File: config.mk
export PLATFORM = ihp-sg13g2
export DESIGN_NAME = port_read_scheduler
export DESIGN_NICKNAME = d
export VERILOG_FILES = /design/src/rtl/port_read_scheduler.sv
export SDC_FILE = /design/constraint.sdc
export NUM_CORES = 2
export LEC_CHECK = 0
export BUFFER_PORTS_ARGS = -buffer_cell sg13g2_buf_2
export CORE_MARGIN = 30
export CORE_UTILIZATION = 25
export CTS_BUF_LIST = sg13g2_buf_4 sg13g2_buf_8
export DETAILED_ROUTE_END_ITERATION = 7
export GPL_ROUTABILITY_DRIVEN = 0
export PLACE_DENSITY = 0.41
export SYNTH_ARGS = -nofsm -noshare
export SYNTH_HDL_FRONTEND = slang
export SYNTH_SLANG_ARGS = --single-unit
export TNS_END_PERCENT = 50
File: constraint.sdc
create_clock -name clk -period 2.8 [get_ports clk]
set_clock_uncertainty 0.1 [all_clocks]
set_input_delay 0.42 -clock clk [delete_from_list [all_inputs] [get_ports clk]]
set_output_delay 0.42 -clock clk [all_outputs]
set_load 0.01 [all_outputs]
File: src/rtl/port_read_scheduler.sv
// Per-output-port dequeue scheduler: one descriptor FIFO per priority, with a single
// descriptor at a time handed to the read controller by strict priority or WRR.
module port_read_scheduler #(
  parameter int num_of_priority = 8,
  parameter int priority_width  = 3,
  parameter int queue_depth     = 8,
  parameter int address_width   = 12,
  parameter int length_width    = 7
) (
  input  logic                       clk,
  input  logic                       rst,
  input  logic                       sp0_wrr1,
  input  logic                       enq_vld,
  input  logic [priority_width-1:0]  enq_priority,
  input  logic [address_width-1:0]   enq_address,
  input  logic [length_width-1:0]    enq_length,
  output logic [num_of_priority-1:0] enq_full,
  output logic                       enq_overflow,
  input  logic                       rd_busy,
  output logic                       deq_vld,
  output logic [priority_width-1:0]  deq_priority,
  output logic [address_width-1:0]   deq_address,
  output logic [length_width-1:0]    deq_length,
  input  logic                       deq_ack
);

  localparam int cnt_width  = $clog2(queue_depth + 1);
  localparam int ptr_width  = (queue_depth > 1) ? $clog2(queue_depth) : 1;
  localparam int cred_width = $clog2(num_of_priority + 1);
  localparam int data_width = address_width + length_width;

  localparam logic [cnt_width-1:0]  cnt_zero  = {cnt_width{1'b0}};
  localparam logic [cnt_width-1:0]  cnt_one   = {{(cnt_width-1){1'b0}}, 1'b1};
  localparam logic [cnt_width-1:0]  cnt_max   = cnt_width'(queue_depth);
  localparam logic [ptr_width-1:0]  ptr_zero  = {ptr_width{1'b0}};
  localparam logic [ptr_width-1:0]  ptr_one   = {{(ptr_width-1){1'b0}}, 1'b1};
  localparam logic [ptr_width-1:0]  ptr_last  = ptr_width'(queue_depth - 1);
  localparam logic [cred_width-1:0] cred_zero = {cred_width{1'b0}};
  localparam logic [cred_width-1:0] cred_one  = {{(cred_width-1){1'b0}}, 1'b1};

  typedef enum logic [0:0] {
    IDLE    = 1'b0,
    PRESENT = 1'b1
  } state_t;

  state_t                    state_r;
  logic [data_width-1:0]     mem_r    [num_of_priority][queue_depth];
  logic [cnt_width-1:0]      count_r  [num_of_priority];
  logic [ptr_width-1:0]      head_r   [num_of_priority];
  logic [ptr_width-1:0]      tail_r   [num_of_priority];
  logic [cred_width-1:0]     credit_r [num_of_priority];

  logic [num_of_priority-1:0] nonempty_s;
  logic [num_of_priority-1:0] full_s;
  logic [num_of_priority-1:0] eligible_s;
  logic [num_of_priority-1:0] push_hit_s;
  logic [num_of_priority-1:0] pop_hit_s;
  logic                       push_s;
  logic                       grant_s;
  logic                       any_eligible_s;
  logic [priority_width-1:0]  sel_sp_s;
  logic [priority_width-1:0]  sel_elig_s;
  logic [priority_width-1:0]  sel_s;
  logic [data_width-1:0]      head_data_s;

  // Per-queue status decoded from the count and credit registers.
  always_comb begin
    nonempty_s = {num_of_priority{1'b0}};
    full_s     = {num_of_priority{1'b0}};
    eligible_s = {num_of_priority{1'b0}};
    for (int p = 0; p < num_of_priority; p++) begin
      nonempty_s[p] = (count_r[p] != cnt_zero);
      full_s[p]     = (count_r[p] == cnt_max);
      eligible_s[p] = nonempty_s[p] && (credit_r[p] != cred_zero);
    end
  end

  // Grant selection; later loop iterations override, so the highest index wins.
  always_comb begin
    sel_sp_s   = {priority_width{1'b0}};
    sel_elig_s = {priority_width{1'b0}};
    for (int p = 0; p < num_of_priority; p++) begin
      sel_sp_s   = nonempty_s[p] ? priority_width'(p) : sel_sp_s;
      sel_elig_s = eligible_s[p] ? priority_width'(p) : sel_elig_s;
    end
    any_eligible_s = |eligible_s;
    if (sp0_wrr1 && any_eligible_s) begin
      sel_s = sel_elig_s;
    end else begin
      sel_s = sel_sp_s;
    end
    grant_s     = (state_r == IDLE) && !rd_busy && (|nonempty_s);
    head_data_s = mem_r[sel_s][head_r[sel_s]];
  end

  // Push/pop strobes per queue; full is the pre-edge value, so a pop never rescues a push.
  always_comb begin
    push_s     = enq_vld && !full_s[enq_priority];
    push_hit_s = {num_of_priority{1'b0}};
    pop_hit_s  = {num_of_priority{1'b0}};
    for (int p = 0; p < num_of_priority; p++) begin
      push_hit_s[p] = push_s && (enq_priority == priority_width'(p));
      pop_hit_s[p]  = grant_s && (sel_s == priority_width'(p));
    end
  end

  assign enq_full = full_s;

  // Descriptor storage; contents are don't-care until written, so no reset.
  always_ff @(posedge clk) begin
    if (push_s) begin
      mem_r[enq_priority][tail_r[enq_priority]] <= {enq_address, enq_length};
    end
  end

  // Queue pointers and occupancy counts.
  always_ff @(posedge clk or posedge rst) begin
    if (rst) begin
      for (int p = 0; p < num_of_priority; p++) begin
        count_r[p] <= cnt_zero;
        head_r[p]  <= ptr_zero;
        tail_r[p]  <= ptr_zero;
      end
    end else begin
      for (int p = 0; p < num_of_priority; p++) begin
        if (push_hit_s[p]) begin
          tail_r[p] <= (tail_r[p] == ptr_last) ? ptr_zero : tail_r[p] + ptr_one;
        end
        if (pop_hit_s[p]) begin
          head_r[p] <= (head_r[p] == ptr_last) ? ptr_zero : head_r[p] + ptr_one;
        end
        case ({push_hit_s[p], pop_hit_s[p]})
          2'b10:   count_r[p] <= count_r[p] + cnt_one;
          2'b01:   count_r[p] <= count_r[p] - cnt_one;
          default: count_r[p] <= count_r[p];
        endcase
      end
    end
  end

  // Grant FSM with registered descriptor outputs, overflow pulse and WRR credits.
  always_ff @(posedge clk or posedge rst) begin
    if (rst) begin
      state_r      <= IDLE;
      deq_vld      <= 1'b0;
      deq_priority <= {priority_width{1'b0}};
      deq_address  <= {address_width{1'b0}};
      deq_length   <= {length_width{1'b0}};
      enq_overflow <= 1'b0;
      for (int p = 0; p < num_of_priority; p++) begin
        credit_r[p] <= cred_width'(p + 1);
      end
    end else begin
      enq_overflow <= enq_vld && full_s[enq_priority];
      case (state_r)
        IDLE: begin
          if (grant_s) begin
            deq_vld                   <= 1'b1;
            deq_priority              <= sel_s;
            {deq_address, deq_length} <= head_data_s;
            state_r                   <= PRESENT;
            if (sp0_wrr1) begin
              if (any_eligible_s) begin
                credit_r[sel_s] <= credit_r[sel_s] - cred_one;
              end else begin
                // Round exhausted: reload every weight, charging this grant to the new round.
                for (int p = 0; p < num_of_priority; p++) begin
                  credit_r[p] <= (priority_width'(p) == sel_s) ? cred_width'(p)
                                                               : cred_width'(p + 1);
                end
              end
            end
          end else begin
            deq_vld <= 1'b0;
          end
        end
        PRESENT: begin
          if (deq_ack) begin
            deq_vld <= 1'b0;
            state_r <= IDLE;
          end
        end
        default: begin
          deq_vld <= 1'b0;
          state_r <= IDLE;
        end
      endcase
    end
  end

endmodule

==> reports/metrics.csv <==
metric;value;unit
failing checks;max-fanout violations, negative setup slack;
WHS Path Cells;2;
post-synthesis mux area share;31.3;%
die width;743;µm
Die Area;553000;µm²
Pwr Total;68.2;mW
Yosys warnings;1;
DR vias;38900;
worst relative slew slack;80.4;%
Critical R2R Capture;deq_length[5];
CP Launch Type;register;
Metal2 Wirelength;142000;µm
hold_sp;enq_address[2];
synthesized area;117000;µm²
cell depth of the worst flop-to-flop path;15;
unrepaired setup endpoints after global routing;true;
WS Path Type;reg2reg;
Yosys top cell by area;dfrbpq_1;
routed length on Metal3;144000;µm
# clock sinks;1353;
WL final;288000;µm
Metal4 wire length;2340;µm
worst-margin pin slew;493;ps
Yosys reg bits;1353;
LEAKAGE;21200;nW
first-pass GRT wire length;399000;µm
GR Overflow Total;0;
largest net degree at the start of global routing;17;
PortBufs;59;
number of buffers created by CTS;220;
final hold vios;0;
most frequent cells after synthesis;mux2_1 (1,420), dfrbpq_1 (1,353), mux4_1 (281);
Post-route DRC;0;
GRT Util Overall;6.57;%
Hold Path Class;in2reg;
DRT Pass-1 Iters;4;
DR WL/cell;44.2;µm
post-DP HPWL;221000;µm
H-tree levels;5;
VDD IR max;7.57;mV
clk root buf;buf_8;
Layout area overhead;20.6;%
CP Max Fanout;5;
DRT iter0 DRCs;1334;
Worst EP arrival;3240;ps
max-fanout violation count;2;
most frequent cell after synthesis;mux2_1;
layout cell share with drive strength beyond 1;14.5;%
Setup crit end kind;register;
# IOs;60;
worst r2r src;count_r[20];
cell count along the critical path;15;
synthesized area per cell;26.1;µm²
cell row count;180;
xor/xnor share of the synthesized area;0.970;%
WP buf/inv;4;
delay-heaviest family, CP;simple AND/OR/NAND/NOR gates;
area of the core;465000;µm²
hold endpoint;mem_r[2][47];
largest family of logic cells by synthesized area;multiplexers;
worst skew pair latency;530;ps
final setup margin;-138;ps
CTS Buffer Depth;4;
CP Cell Sequence;or4_1 > o21ai_1 > buf_2 > nand4_1 > o21ai_1 > mux2_2 > mux4_1 > mux2_2 > buf_16 > buf_2 > buf_2 > mux2_1 > o21ai_1 > nor4_2 > or3_1;
Reg2Reg Setup Slack;-140;ps
Final Max Slew Viols;0;
Compound-Gate Fraction of Synth Area;1.45;%
Worst-path clk slew;40;ps
Final #Nets;6528;
post-synthesis sequential area ratio;56.8;%
Initial Util;25.1;%
Simple-Gate Fraction of Synth Area;4.88;%
initial antenna violation count;7;
Final ANT Viol Nets;0;
area share of the leading cell type in the synthesized netlist;56.8;%
final worst path period need;2940;ps
Final setup viols;17;
Max stage delay on crit path;280;ps
n_taps;0;
synth unique cells;41;
vias in the first global route;43600;
WP data required;3100;ps
synth top area cells;dfrbpq_1 (57%), mux2_1 (22%), mux4_1 (9.2%), buf_1 (1.5%), buf_2 (1.4%);
Mapped Cells;4469;
Main synth FF type;dfrbpq_1;
Crit. Startpoint;count_r[20];
run status;finished, violations left;
vias per cell;5.97;
fin crit share;105;%
Die Span Y;743;µm
Hold WS;161;ps
CTS tree;built;
Crit-path slowest cell;mux2_2;
number of max-cap violations;0;
fmax;0.340;GHz
PwrDens;484;nW/µm²
-- area by class of cell --
| cell class | count | area (µm²) |
|---|---|---|
| Clock buffer | 231 | 5450 |
| Sequential cell | 1353 | 66300 |
| Tie cell | 1216 | 8830 |
| Timing Repair Buffer | 1101 | 14500 |
| Fill cell | 29600 | 324000 |
| Inverter | 31 | 174 |
| Multi-Input combinational cell | 2577 | 45500 |
| Clock inverter | 8 | 59.9 |
| Antenna cell | 2 | 10.9 |
-- layout by cell type (no fill, tap or decap), drive strengths merged --
cell type	Yosys	layout
nand3b	1	1
or4	11	11
buf	507	1322
nor2b	23	23
nor4	49	49
xnor2	54	54
antennanp	0	2
dlygate4sd3	0	10
and3	42	42
nand4	13	13
mux2	1422	1422
and2	41	41
and4	6	6
mux4	281	281
nand2b	24	24
o21ai	83	83
dfrbpq	1353	1353
nand3	80	80
nor3	30	30
tiehi	1	1216
a22oi	17	17
inv	31	39
a21o	22	22
or2	15	15
or3	16	16
xor2	24	24
nand2	77	77
a21oi	48	48
nor2	196	196
a221oi	2	2
-- flip-flops by register name, indices dropped and copies added (netlist names) --
| register | count |
|---|---|
| count_r | 32 |
| credit_r | 32 |
| deq_address | 12 |
| deq_length | 7 |
| deq_priority | 3 |
| deq_vld | 1 |
| enq_overflow | 1 |
| head_r | 24 |
| mem_r | 1216 |
| state_r | 1 |
| tail_r | 24 |
-- through the flow --
stage	util, %	setup slack, ps	cell area, µm²	cells	TNS (ps)
global route	30.3	-339	141000	6517	-4670
finish	30.3	-138	141000	6519	-1130
CTS	30.1	-233	140000	6481	-2150
detailed placement	28.6	-852	133000	6204	-8810
floorplan	-	403	126000	5684	0
global placement	28.6	-832	133000	6204	-8720
-- worst reg2reg max path: cells and delay by family, from the launching register on --
| family | cells | stage delay (ps) |
|---|---|---|
| flops | 1 | 180 |
| compound gates | 3 | 360 |
| buf+inv | 4 | 470 |
| mux | 4 | 850 |
| simple gates | 4 | 850 |
-- where the power goes --
part	switching (mW)	total, mW	internal, mW
clock	5.39	11.5	6.10
combinational	7.98	20.2	12.2
sequential	2.14	36.5	34.4
total	15.5	68.2	52.7
-- how the worst max path moves through the flow --
stage	slack [ps]	end
6_report	-140	deq_length[5]
5_1_grt	-340	deq_length[5]
4_1_cts	-230	deq_length[3]
3_5_place_dp	-850	deq_length[3]
3_3_place_gp	-830	deq_length[3]
2_1_floorplan	400	deq_address[2]
-- cell families after synthesis --
family,count (synthesis)
xor gates and xnor gates,78
buffers and inverters,538
other,1
DFF,1353
AOI/OAI and AO/OA,172
muxes,1703
and+or+nand+nor,624
-- per-layer routing --
layer / GRT usage [%] / vias to the layer above / part of all wire [%]
Metal5: 0 / - / 0
Metal3: 12.1 / 219 / 50
Metal1: - / 20400 / -
Metal2: 14.2 / 18300 / 49
Metal4: 0.0858 / 0 / 0.81
-- repair_timing --
item                                   in CTS  in global routing
pin swaps                                  47                 69
hold buffers                               10                  0
setup endpoints to repair                  32                 64
setup buffers                              31                 45
resized for setup                         144                121
endpoints found under the hold margin      24                  0
Note: power is estimated with default switching activity, not from simulation.
